`config.mk`:
```
export PLATFORM = asap7
export DESIGN_NAME = control_sequencer_flat
export DESIGN_NICKNAME = d
export VERILOG_FILES = /design/src/rtl/control_sequencer_if.sv /design/src/rtl/control_sequencer.sv /design/src/flat_wrapper.sv
export SDC_FILE = /design/constraint.sdc
export NUM_CORES = 1
export LEC_CHECK = 0
export ABC_AREA = 1
export ABC_CLOCK_PERIOD_IN_PS = 310
export BUFFER_PORTS_ARGS = -buffer_cell BUFx2_ASAP7_75t_R
export CORE_MARGIN = 2.5
export CORE_UTILIZATION = 44
export CORNER = TC
export DETAILED_ROUTE_END_ITERATION = 12
export HOLD_SLACK_MARGIN = 2.0
export PLACE_DENSITY = 0.86
export SYNTH_ARGS = -nofsm -noshare
export SYNTH_HDL_FRONTEND = slang
export SYNTH_SLANG_ARGS = --single-unit
```
`constraint.sdc`:
```
# times in ps, capacitances in fF
create_clock -name clk -period 310 [get_ports clk]
set_clock_uncertainty 15 [all_clocks]
set_input_delay 15.5 -clock clk [delete_from_list [all_inputs] [get_ports clk]]
set_output_delay 15.5 -clock clk [all_outputs]
set_load 2 [all_outputs]
```
`src/rtl/control_sequencer_if.sv`:
```
// rtl/control_sequencer_if.sv - sequencer-side bundle: IR/status/halt in, control word and step state out
interface control_sequencer_if #(
  parameter int CB_WIDTH = 33
);
  logic                hlt;
  logic [15:0]         instr;
  logic [3:0]          status;
  logic [CB_WIDTH-1:0] control_bus;
  logic [3:0]          T;
  logic                halted;

  modport master (
    output hlt, instr, status,
    input  control_bus, T, halted
  );

  modport slave (
    input  hlt, instr, status,
    output control_bus, T, halted
  );
endinterface

```
`src/rtl/control_sequencer.sv`:
```
// rtl/control_sequencer.sv - fetch/execute microsequencer driving the datapath control word
module control_sequencer #(
  parameter int CB_WIDTH = 33,
  parameter int ZERO_BIT = 1
) (
  input  logic               clk,
  input  logic               reset,
  control_sequencer_if.slave bus
);

  typedef enum logic [1:0] {
    S_FETCH = 2'd0,
    S_EXEC  = 2'd1,
    S_HALT  = 2'd2
  } state_t;

  state_t     state, state_nxt;
  logic [3:0] t_q, t_nxt;
  logic       seen_q, seen_nxt;

  logic [7:0] op;
  logic [7:0] opd;
  logic       is_jmp, is_jz, is_hlt, two_step;
  logic       unused_bits;

  logic [4:0] alu, mid, sid;
  logic [1:0] amid;
  logic       pc_inr, mid_en, sid_en, amid_en;
  logic [CB_WIDTH-1:0] cb;

  assign op          = bus.instr[7:0];
  assign opd         = bus.instr[15:8];
  assign is_jmp      = (op == 8'hC0);
  assign is_jz       = (op == 8'hC1);
  assign is_hlt      = (op == 8'hFF);
  // JZ decides at T2 whether a T3 exists; T3 itself never looks at status again.
  assign two_step    = is_jmp | (is_jz & bus.status[ZERO_BIT]);
  assign unused_bits = ^{opd[7:5], bus.status};

  always_ff @(posedge clk) begin
    if (reset) begin
      state  <= S_FETCH;
      t_q    <= 4'd0;
      seen_q <= 1'b0;
    end else begin
      state  <= state_nxt;
      t_q    <= t_nxt;
      seen_q <= seen_nxt;
    end
  end

  always_comb begin
    state_nxt = state;
    t_nxt     = t_q;
    seen_nxt  = seen_q;
    alu       = 5'd0;
    mid       = 5'd0;
    sid       = 5'd0;
    amid      = 2'd0;
    pc_inr    = 1'b0;
    mid_en    = 1'b0;
    sid_en    = 1'b0;
    amid_en   = 1'b0;

    unique case (state)
      S_FETCH: begin
        amid    = 2'd0;
        amid_en = 1'b1;
        mid     = 5'd4;
        sid     = {4'd0, t_q[0]};
        mid_en  = 1'b1;
        sid_en  = 1'b1;
        pc_inr  = 1'b1;
        if (t_q == 4'd0) begin
          t_nxt = 4'd1;
        end else begin
          state_nxt = S_EXEC;
          t_nxt     = 4'd2;
        end
      end

      S_EXEC: begin
        if (t_q == 4'd3) begin
          mid    = 5'd6;
          sid    = 5'd10;
          mid_en = 1'b1;
          sid_en = 1'b1;
        end else begin
          case (op[7:6])
            2'b00: begin
              mid    = opd[4:0];
              sid    = op[4:0];
              mid_en = 1'b1;
              sid_en = 1'b1;
            end
            2'b01: begin
              alu    = op[4:0];
              mid    = 5'd18;
              sid    = 5'd2;
              mid_en = 1'b1;
              sid_en = 1'b1;
            end
            2'b10: begin
              amid    = 2'd3;
              amid_en = 1'b1;
              mid     = op[5] ? 5'd2 : 5'd4;
              sid     = op[5] ? 5'd4 : 5'd2;
              mid_en  = 1'b1;
              sid_en  = 1'b1;
            end
            default: begin
              if (two_step) begin
                mid    = 5'd5;
                sid    = 5'd9;
                mid_en = 1'b1;
                sid_en = 1'b1;
              end
            end
          endcase
        end

        if (t_q == 4'd2 && two_step) begin
          t_nxt = 4'd3;
        end else if (bus.hlt || is_hlt) begin
          state_nxt = S_HALT;
          t_nxt     = 4'd0;
          seen_nxt  = bus.hlt;
        end else begin
          state_nxt = S_FETCH;
          t_nxt     = 4'd0;
        end
      end

      S_HALT: begin
        // Leave on the first low hlt after hlt has been seen high at least once.
        t_nxt = 4'd0;
        if (bus.hlt) begin
          seen_nxt = 1'b1;
        end else if (seen_q) begin
          state_nxt = S_FETCH;
          seen_nxt  = 1'b0;
        end
      end

      default: begin
        state_nxt = S_FETCH;
        t_nxt     = 4'd0;
        seen_nxt  = 1'b0;
      end
    endcase
  end

  always_comb begin
    cb       = '0;
    cb[20:0] = {alu, mid, sid, amid, pc_inr, mid_en, sid_en, amid_en};
  end

  assign bus.control_bus = reset ? '0 : cb;
  assign bus.T           = t_q;
  assign bus.halted      = (state == S_HALT);

endmodule
```
`src/flat_wrapper.sv`:
```
// flat-port wrapper written by rule: the top's interface ports become plain ports
module control_sequencer_flat 
#(
  parameter int CB_WIDTH = 33,
  parameter int ZERO_BIT = 1
)
  (clk, reset, bus_hlt, bus_instr, bus_status, bus_control_bus, bus_T, bus_halted);
  control_sequencer_if #(.CB_WIDTH(CB_WIDTH)) bus_i ();
  input  logic clk;
  input  logic reset;
  input wire logic [$bits(bus_i.hlt)-1:0] bus_hlt;
  input wire logic [$bits(bus_i.instr)-1:0] bus_instr;
  input wire logic [$bits(bus_i.status)-1:0] bus_status;
  output wire logic [$bits(bus_i.control_bus)-1:0] bus_control_bus;
  output wire logic [$bits(bus_i.T)-1:0] bus_T;
  output wire logic [$bits(bus_i.halted)-1:0] bus_halted;
  assign bus_i.hlt = bus_hlt;
  assign bus_i.instr = bus_instr;
  assign bus_i.status = bus_status;
  assign bus_control_bus = bus_i.control_bus;
  assign bus_T = bus_i.T;
  assign bus_halted = bus_i.halted;
  control_sequencer #(.CB_WIDTH(CB_WIDTH), .ZERO_BIT(ZERO_BIT)) u_core (.clk(clk), .reset(reset), .bus(bus_i));
endmodule
```
* After elaboration in Yosys (flattened, before gate mapping)
Index checks and enable logic that the tools add are counted.
** Word-level totals
- Output and inout port bits :: 38
- Bits in registers :: 7
** Cells by class
- Bitwise operators :: 3
- Eq/ne operators :: 14
- Muxes and demuxes :: 38
- Reductions and logical operators :: 8
** Operators with widths (count)
- one-hot mux 5 bit (3 select lines) :: 2
- 2-to-1 mux 5 bit :: 5
- equality test 8 bit (second input constant) :: 3
- 2-to-1 mux 21 bit :: 1
- 2-to-1 mux 2 bit :: 10
- one-hot mux 5 bit (2 select lines) :: 2
- 2-to-1 mux 1 bit :: 9
- 2-to-1 mux 3 bit :: 3
- equality test 4 x 2 -> 1 bit (second input constant) :: 2
- one-hot mux 4 bit (2 select lines) :: 1
- != test 2 bit (second input constant) :: 3
- one-hot mux 2 bit (3 select lines) :: 1
- equality test 2 x 1 -> 1 bit (second input constant) :: 2
- equality test 2 bit (second input constant) :: 2
- logical NOT 2 bit :: 2
- logical NOT 4 bit :: 1
- 2-to-1 mux 4 bit :: 1
- != test 2 x 1 -> 1 bit (second input constant) :: 2
- one-hot mux 1 bit (2 select lines) :: 2
- AND reduction 4 bit :: 1
- one-hot mux 1 bit (3 select lines) :: 1
- AND reduction 3 bit :: 1
- OR reduction 3 bit :: 1
- AND 1 bit :: 1
- other kinds (4) :: 4

* Logic depth before layout (Yosys ltp)
Gate-level depths: netlist of the first run.
- Depth in word-level cells :: 8
- Mapped depth :: 8

* Worst setup path before layout of the first run
OpenSTA, ideal clock, no wires.
- Path kind :: flip-flop to output port
- Start :: reg u_core.state[1]
- End :: out bus_control_bus[0]
- Setup slack :: 84.7 ps
- Buffers on the path :: 0
- Data arrival time :: 194.8 ps
- Stages on the path, launching flop included :: 7
- Path through :: DFFHQNx1 > INVx4 > NOR2x2 > NAND2x2 > NOR2x2 > AND3x4 > AO21x2
** On the way
- Cells in the longest elaborated chain, start to end :: 3
- Elaborated cells between the ends (all ways) :: 4
- Classes of those cells :: eq/ne (1); mux (2); reduce/logical (1)
** Ends and longest elaborated chain
- from (decl) :: line control_sequencer.sv:17 : state_t state, state_nxt;
- from (signal assigned) :: line control_sequencer.sv:46 : state <= state_nxt;
- equality test 2 x 1 -> 1 bit / logical NOT 2 bit (equally long branches) :: line control_sequencer.sv:65 : unique case (state)
- one-hot mux 1 bit (2 select lines) * :: line control_sequencer.sv:65
- 2-to-1 mux 21 bit * :: line control_sequencer.sv:158 : assign bus.control_bus = reset ? '0 : cb;
- to (decl) :: line flat_wrapper.sv:14 : output wire logic [$bits(bus_i.control_bus)-1:0] bus_control_bus;
Every way passes the cells marked *; elsewhere a longest branch is shown, timed or not.

* Worst setup path after layout of the first run
Ends and elaborated chain as after synthesis.

==> impl_metrics.csv, run 1 <==
group,metric,value,unit
logic_synthesis,yosys.area_share.simple,0.417,
detailed_routing,first_iter_violations,13,
pwr,p_seq_frac,0.226,
pwr,ir_worst_vdd,3080,uV
detailed_routing,wl,369,um
final_layout,n_antenna_cell,0,
clock_network,cts_max_path_buffers,2,
pwr,internal-power,0.0836,mW
placement,hpwl,337,um
logic_synthesis,synthXorXnorAreaFrac,0,
sta,holdWs,6.38,ps
critical_path,crit_fanout,5,
pwr,p_leak,13.2,nW
floorplan,core,25.2,sq um
pwr,switching_share,0.483,
logic_synthesis,synth_comb_area_leader,"simple AND/OR/NAND/NOR gates",
critical_path,critPathCaptureType,"primary output",
clock_network,clock_latency,36,ps
logic_synthesis,synth_top_area_frac,0.120,
critical_path,arrival,264,ps
sta,period_share,0.952,
global_route,grt.total_usage,0.0419,
detailed_routing,route.vias.total,1089,
critical_path,startpoint_type,"flip-flop",
logic_synthesis,synth_flop_cell,"DFFHQNx1",
sta,worst_pin_slew,53.4,ps
clock_network,cts_buffers,3,
status,status,"finished clean",
clock_network,htreeDepth,1,
placement,portBuffers,40,
global_route,use_m3,0.0779,
pwr,clkPwrFrac,0.132,
final_layout,drive_gt1_frac,0.460,
clock_network,clk_pin_slew,12,ps
detailed_routing,dr.pass1.iters,4,
logic_synthesis,async_flop_share,0,
floorplan,dieArea,105,sq um
final_layout,fillers,161,
clock_network,cts_setup_buffers,0,
logic_synthesis,yosysTopAreaCell,"DFFHQNx1",
global_route,busiest_layer,"M2",
critical_path,cp.required,280,ps
floorplan,dieHeight,10.3,um
sta,final_hold_viol_count,0,
final_layout,area_growth,28.3,%
placement,gp_congestion,0.484,
sta,setup_viol,0,
global_route,grt_pass1_wl,545,um
global_route,overflow,0,
detailed_routing,antenna_left,0,
floorplan,initial_core_util,0.482,
global_route,use_m2,0.0798,
sta,rsz0062_at_grt,"false",
floorplan,num_rows,18,
global_route,grt_pass1_vias,1075,
pwr,netSwitchingPower,0.0781,mW
logic_synthesis,synth_fa_ha_area_frac,0,
detailed_routing,wl_per_cell,1.87,um
global_route,grt_max_degree,8,
sta,layout_min_cycle_time,295,ps
pwr,power.density,10400,nW/um^2
floorplan,die_w,10.3,um
pwr,finalPower,0.162,mW
logic_synthesis,synth_area_leaders,"DFFHQNx1 (12%), AOI21x1 (11%), BUFx2 (9.6%)",
hold_path,hold_class,"input pin to flip-flop",
sta,slew_headroom,0.833,
clock_network,clkSinkCount,5,
sta,drv_slew,0,
clock_network,clockRootBuffer,"BUFx2",
logic_synthesis,synth_compound_area_frac,0.252,
sta,setup_tns,0,ps
logic_synthesis,syn_inst,121,
logic_synthesis,yosysWarningCount,1,
sta,fmax,3.39,GHz
detailed_routing,drc,0,
final_layout,multi_input_area,8.12,sq um
logic_synthesis,ys_seq_elements,5,
final_layout,fin_nets,185,
clock_network,cts_tree,"done",
global_route,use_m4,0.0252,
critical_path,path_class,"flip-flop to primary output",
logic_synthesis,seq_area_frac_synth,0.120,
logic_synthesis,netlist_area,12.1,sq um
final_layout,ff_latch_area,1.46,sq um
logic_synthesis,syn_avg_cell_area,0.100,sq um
logic_synthesis,ys_types,27,
final_layout,final_common_cell,"BUFx2",
run,maxCapViolCount,0,
floorplan,ios,61,
detailed_routing,via_per_inst,5.53,
final_layout,layout_common_cells,"BUFx2 (45), INVx1 (16), TIELOx1 (14), AND3x1 (12)",
pwr,p_comb_frac,0.642,
==> worst max-delay path, cell delays in order (launching register included) <==
cell      delay (ps)
DFFHQNx1          69
INVx4             17
NOR2x2            20
NAND2x2           26
NOR2x2            18
AND3x4            29
AO21x2            26
BUFx2             22
==> area by class of cell <==
class,instances,share of cell area
multi-input combinational,76,0.521
timing repair buffer,41,0.192
tie,14,0.0393
clock buffer,4,0.0187
sequential,5,0.0935
tap,36,0.0674
inverter,21,0.0683
==> cell families after synthesis <==
group,count (synthesis)
simple gates,49
buf+inv,39
compound gates,27
flops,5
other cells,1
==> state kept, by name, indices dropped and copies added, names as in the netlist <==
| signal | flops |
|---|---|
| u_core.bus.T | 2 |
| u_core.state | 2 |
| u_core.seen_q | 1 |
==> per-layer routing <==
| metal | part of all wire | wire [um] | vias to the layer above |
|---|---|---|---|
| M3 | 0.42 | 156 | 85 |
| M6 | 0 | 0 | 0 |
| M5 | 0.089 | 33 | 0 |
| M4 | 0.15 | 57 | 28 |
| M1 | - | - | 439 |
| M2 | 0.33 | 122 | 537 |
| M7 | 0 | 0 | - |
==> metrics by stage <==
stage | setup slack [ps] | instances | utilization | instance area [sq um]
floorplan | 84.7 | 134 | - | 12.7
global placement | 58.9 | 192 | 0.604 | 15.2
detailed placement | 56.2 | 192 | 0.604 | 15.2
CTS | 15.0 | 197 | 0.619 | 15.6
global route | 4.79 | 197 | 0.619 | 15.6
finish | 15.0 | 197 | 0.619 | 15.6
==> power groups by stage <==
stage                     Combinational [mW]  Sequential (mW)  Clock (mW)
final                                  0.104           0.0366      0.0213
after global routing                   0.110           0.0369      0.0221
after CTS                              0.105           0.0366      0.0210
after detailed placement               0.104           0.0372           0
after global placement                 0.103           0.0370           0
after floorplan                       0.0842           0.0367           0
==> synthesized netlist by cell type, types with 3 or more instances <==
master    count
AND3x1       12
OAI21x1       3
AOI21x1      11
NOR2x1       11
OA21x2        8
INVx3         3
BUFx2        16
INVx1        16
DFFHQNx1      5
AND2x2        4
NAND2x1       9
NAND2x2       3
==> path summary, 6_finish.rpt <==
check                               start  slack (ps)  cells after the start                      endpoint
min                                 reset           6                      3    u_core.seen_q$_SDFFE_PP0P_
max reg2reg  u_core.state[1]$_SDFFE_PP0P_          81                      6  u_core.state[0]$_SDFFE_PP0P_
min reg2reg    u_core.seen_q$_SDFFE_PP0P_          50                      3    u_core.seen_q$_SDFFE_PP0P_
max          u_core.state[1]$_SDFFE_PP0P_          15                      7            bus_control_bus[0]
==> repair_timing <==
item / CTS / global route
hold endpoints to repair: 2 / 0
hold buffers: 1 / 0
resized for setup: 0 / 0
Note: power is estimated with default switching activity, not from simulation.
==> run 2: changes to the inputs <==
CORE_MARGIN = 1   (was 2.5)
SKIP_CTS_REPAIR_TIMING = 1   (was unset)
==> run 2 against run 1 <==
Compared with the run above: critical path depth is 1 lower; cell count up 1.0%; worst setup slack better by 2.2 ps; maximum frequency grew 0.76%; register-to-register slack better by 2 ps; wire length fell by 25%; clock-buffer cell count did not move; critical path type unchanged; largest power group unchanged.
==> impl_metrics.csv, run 2 (synthesis gave the netlist of run 1 again) <==
group,metric,value,unit
critical_path,crit_fanout,7,
pwr,power.density,10200,nW/um^2
status,status,"finished clean",
critical_path,critPathCaptureType,"primary output",
sta,slew_headroom,0.835,
detailed_routing,antenna_left,0,
final_layout,fin_cells,199,
final_layout,fillers,158,
critical_path,cp.depth,6,
run,maxCapViolCount,0,
floorplan,core,26.6,sq um
critical_path,path_class,"flip-flop to primary output",
sta,final_hold_viol_count,0,
critical_path,critical_path_buf_inv_count,3,
sta,period_share,0.944,
critical_path,slowest_delay,69,ps
critical_path,critical_path.startpoint,"u_core.state[1]$_SDFFE_PP0P_",
final_layout,final_common_cell,"BUFx2",
critical_path,r2r-start,"u_core.state[1]$_SDFFE_PP0P_",
sta,setup_viol,0,
floorplan,dieArea,52.6,sq um
hold_path,min_delay_path_depth,3,
sta,setup_ws,17.3,ps
pwr,ir_worst_vdd,3150,uV
critical_path,reg2regPathDepth,6,
detailed_routing,m3WireLength,121,um
clock_network,clk_pin_slew,12,ps
clock_network,cts_tree,"done",
critical_path,cp_cell_sequence,"INVx4, NOR2x2, NAND2x2, INVx1, OA211x2, BUFx2",
final_layout,area_growth,28.8,%
clock_network,clock_latency,36,ps
clock_network,clockRootBuffer,"BUFx2",
final_layout,multi_input_area,8.12,sq um
floorplan,num_rows,19,
detailed_routing,drc,0,
final_layout,fin_nets,185,
final_layout,layout_common_cells,"BUFx2 (45), INVx1 (16), TIELOx1 (14), AND3x1 (12)",
floorplan,dieHeight,7.25,um
placement,gp_congestion,0.460,
global_route,grt_max_degree,8,
detailed_routing,route.vias.total,1073,
pwr,p_leak,13.2,nW
placement,portBuffers,40,
sta,drv_slew,0,
critical_path,crit_family,"flip-flops",
detailed_routing,wl_per_cell,1.39,um
floorplan,initial_core_util,0.457,
critical_path,startpoint_type,"flip-flop",
floorplan,die_w,7.25,um
global_route,grt_pass1_vias,1088,
clock_network,htreeDepth,1,
detailed_routing,wl_m4,42,um
clock_network,cts_max_path_buffers,2,
final_layout,n_antenna_cell,0,
sta,setup_tns,0,ps
placement,hpwl,252,um
detailed_routing,via_per_inst,5.39,
detailed_routing,wl_m2,91,um
sta,worst_pin_slew,52.9,ps
global_route,grt.total_usage,0.0658,
sta,fmax,3.42,GHz
critical_path,arrival,262,ps
placement,dp_slack,57.8,ps
sta,rsz0062_at_grt,"false",
critical_path,cp.required,280,ps
detailed_routing,first_iter_violations,1,
hold_path,worstHoldStart,"reset",
sta,layout_min_cycle_time,293,ps
placement,dpl.cell_count,194,
final_layout,ff_latch_area,1.46,sq um
final_layout,drive_gt1_frac,0.460,
detailed_routing,dr.pass1.iters,2,
detailed_routing,wl,277,um
critical_path,crit_slowest_cell,"DFFHQNx1",
hold_path,hold_class,"input pin to flip-flop",
clock_network,clkSinkCount,5,
clock_network,cts_buffers,3,
floorplan,ios,61,
global_route,overflow,0,
global_route,grt_pass1_wl,452,um
## run 2: cell counts in the layout (fill, tap and decap cells not counted)
Identical to the previous run, type by type.
## run 2: power by group
part	total, mW	leakage, nW	internal [mW]	switching [mW]
sequential	0.0366	1.12	0.0293	0.00724
clock	0.0206	0.273	0.0129	0.00773
combinational	0.103	11.8	0.0414	0.0616
total	0.160	13.2	0.0836	0.0766
## run 2: final cells by class
cell class / count / share of cell area
clock buffers: 4 / 0.0186
repair buffers: 41 / 0.191
multi-input cells: 76 / 0.519
well taps: 38 / 0.0708
inverters: 21 / 0.0680
tie cells: 14 / 0.0391
flip-flops and latches: 5 / 0.0932
## run 2: through the flow
stage               power (mW)  utilization  cell area (sq um)  hold WS [ps]
floorplan                0.121            -               12.7          14.6
global placement         0.139        0.575               15.3          30.5
detailed placement       0.141        0.575               15.3          31.3
CTS                      0.161        0.586               15.6         -7.89
global route             0.167        0.588               15.6          9.04
finish                   0.160        0.588               15.6          6.71
## run 2: layer usage
layer	GRT usage	vias up	share of wire
M7	0	-	0
M6	0	0	0
M5	0.0382	0	0.076
M4	0.0227	28	0.15
M3	0.130	81	0.44
M2	0.131	525	0.33
M1	-	439	-
## run 2: path summary, 6_finish.rpt
check	slack (ps)	end
max reg2reg	83	u_core.bus.T[1]$_SDFF_PP0_
max	17	bus_control_bus[15]
min	7	u_core.seen_q$_SDFFE_PP0P_
min reg2reg	52	u_core.seen_q$_SDFFE_PP0P_
## run 2: worst reg2reg max path: stages, from the launching register on
cell and delay, ps:
DFFHQNx1 70, INVx4 15, NOR2x2 21, AND3x4 34, INVx3 9, OAI21x1 19
AND3x2 32
==> run 3: changes to the inputs <==
ABC_CLOCK_PERIOD_IN_PS = 360   (was 310)
CORE_UTILIZATION = 45   (was 44)
PLACE_DENSITY = 0.88   (was 0.86)
clock period = 360 ps   (was 310 ps; I/O delays follow)
==> run 3 against run 2 <==
Compared with the run above: clock power shrank 14%; core utilization rose by 3.7 points; hold slack gained 2.5 ps; sequential share of layout area is essentially flat; critical path depth increased by 1; register-to-register slack improved by 46 ps; die area down 1.6%; largest cell class unchanged.
==> impl_metrics.csv, run 3 (synthesis gave the netlist of run 1 again) <==
group,metric,value,unit
status,status,"finished clean",
critical_path,crit_slowest_cell,"DFFHQNx1",
critical_path,r2r-start,"u_core.state[1]$_SDFFE_PP0P_",
critical_path,reg2regPathDepth,6,
floorplan,dieHeight,7.20,um
detailed_routing,wl_per_cell,1.42,um
floorplan,dieArea,51.8,sq um
critical_path,cp_cell_sequence,"INVx4, NOR2x2, NAND2x2, NOR2x2, AND3x4, AO21x2, BUFx2",
clock_network,clockRootBuffer,"BUFx2",
sta,worst_pin_slew,55.7,ps
global_route,grt_pass1_wl,440,um
critical_path,crit_fanout,5,
critical_path,startpoint_type,"flip-flop",
global_route,overflow,0,
detailed_routing,m3WireLength,124,um
sta,setup_viol,0,
critical_path,slowest_delay,70,ps
global_route,grt.total_usage,0.0645,
sta,layout_min_cycle_time,296,ps
detailed_routing,first_iter_violations,11,
critical_path,r2r_end,"u_core.state[0]$_SDFFE_PP0P_",
detailed_routing,drc,0,
detailed_routing,wl,279,um
final_layout,fillers,165,
clock_network,clk_pin_slew,12,ps
clock_network,clock_latency,36,ps
sta,rsz0062_at_grt,"false",
clock_network,htreeDepth,1,
detailed_routing,wl_m4,40,um
sta,slew_headroom,0.826,
pwr,ir_worst_vdd,2600,uV
clock_network,cts_buffers,3,
placement,place_area,15.2,sq um
final_layout,n_antenna_cell,0,
floorplan,num_rows,18,
pwr,p_leak,13.2,nW
critical_path,critical_path.startpoint,"u_core.state[1]$_SDFFE_PP0P_",
pwr,power.density,8860,nW/um^2
final_layout,drive_gt1_frac,0.460,
critical_path,critPathCaptureType,"primary output",
critical_path,cp_common_cell,"NOR2x2",
sta,holdWs,9.25,ps
global_route,grt_pass1_vias,1061,
sta,drv_slew,0,
floorplan,initial_core_util,0.487,
floorplan,core,24.9,sq um
final_layout,final_common_cell,"BUFx2",
run,maxCapViolCount,0,
placement,hpwl,250,um
critical_path,cp.depth,7,
detailed_routing,route.vias.total,1098,
clock_network,cts_max_path_buffers,2,
placement,gp_congestion,0.484,
global_route,grt_max_degree,8,
detailed_routing,wl_m2,90,um
critical_path,crit_family,"simple AND/OR/NAND/NOR gates",
critical_path,cp.required,327,ps
floorplan,ios,61,
critical_path,critical_path_buf_inv_count,2,
final_layout,fin_nets,185,
sta,final_hold_viol_count,0,
sta,period_share,0.821,
critical_path,rrSetupSlack,128,ps
sta,setup_ws,64.4,ps
hold_path,hold_class,"input pin to flip-flop",
final_layout,area_growth,28.3,%
clock_network,clkSinkCount,5,
sta,fmax,3.38,GHz
detailed_routing,antenna_left,0,
sta,setup_tns,0,ps
final_layout,postLayoutCellArea,15.6,sq um
final_layout,ff_latch_area,1.46,sq um
clock_network,cts_tree,"done",
placement,dp_slack,105,ps
critical_path,arrival,263,ps
critical_path,path_class,"flip-flop to primary output",
final_layout,layout_common_cells,"BUFx2 (45), INVx1 (16), TIELOx1 (14), AND3x1 (12)",
floorplan,die_w,7.20,um
placement,portBuffers,40,
final_layout,multi_input_area,8.12,sq um
detailed_routing,via_per_inst,5.57,
critical_path,crit_path_end,"bus_control_bus[0]",
detailed_routing,dr.pass1.iters,2,
## run 3: cell counts in the layout (fill, tap and decap cells not counted)
No cell type changed its count.
## run 3: final cells by class
cell class                 instances  area share
tap                               36      0.0674
inverter                          21      0.0683
timing repair buffer              41       0.192
tie                               14      0.0393
sequential                         5      0.0935
clock buffer                       4      0.0187
multi-input combinational         76       0.521
## run 3: worst reg2reg max path: cells and delay by family, from the launching register on
kind,cells,stage delay (ps)
buffers and inverters,2,25
DFF,1,71
AOI/OAI and AO/OA,1,20
and+or+nand+nor,3,89
## run 3: how the worst min path moves through the flow
stage	start	endpoint	slack (ps)	cells after the start
after floorplan	reset	u_core.seen_q$_SDFFE_PP0P_	17	2
after CTS	reset	u_core.seen_q$_SDFFE_PP0P_	-5	2
after global routing	reset	u_core.seen_q$_SDFFE_PP0P_	12	3
after detailed placement	reset	u_core.seen_q$_SDFFE_PP0P_	34	2
after global placement	reset	u_core.seen_q$_SDFFE_PP0P_	33	2
final	reset	u_core.seen_q$_SDFFE_PP0P_	9	3
## run 3: report_power, final
group          switching [mW]  total, mW  internal [mW]
sequential            0.00639     0.0316         0.0253
combinational          0.0530     0.0887         0.0357
clock                 0.00664     0.0177         0.0111
total                  0.0660      0.138         0.0720
## run 3: routing by layer
layer | share of wire | up-vias | global-route usage
M7 | 0 | - | 0
M1 | - | 439 | -
M2 | 0.32 | 542 | 0.130
M6 | 0 | 0 | 0
M3 | 0.44 | 90 | 0.124
M4 | 0.14 | 27 | 0.0230
M5 | 0.082 | 0 | 0.0402
## run 3: metrics by stage
stage | util | instances | power, mW
2_1_floorplan | - | 134 | 0.104
4_1_cts | 0.622 | 196 | 0.138
6_report | 0.625 | 197 | 0.138
3_5_place_dp | 0.611 | 192 | 0.121
5_1_grt | 0.625 | 197 | 0.143
3_3_place_gp | 0.611 | 192 | 0.120
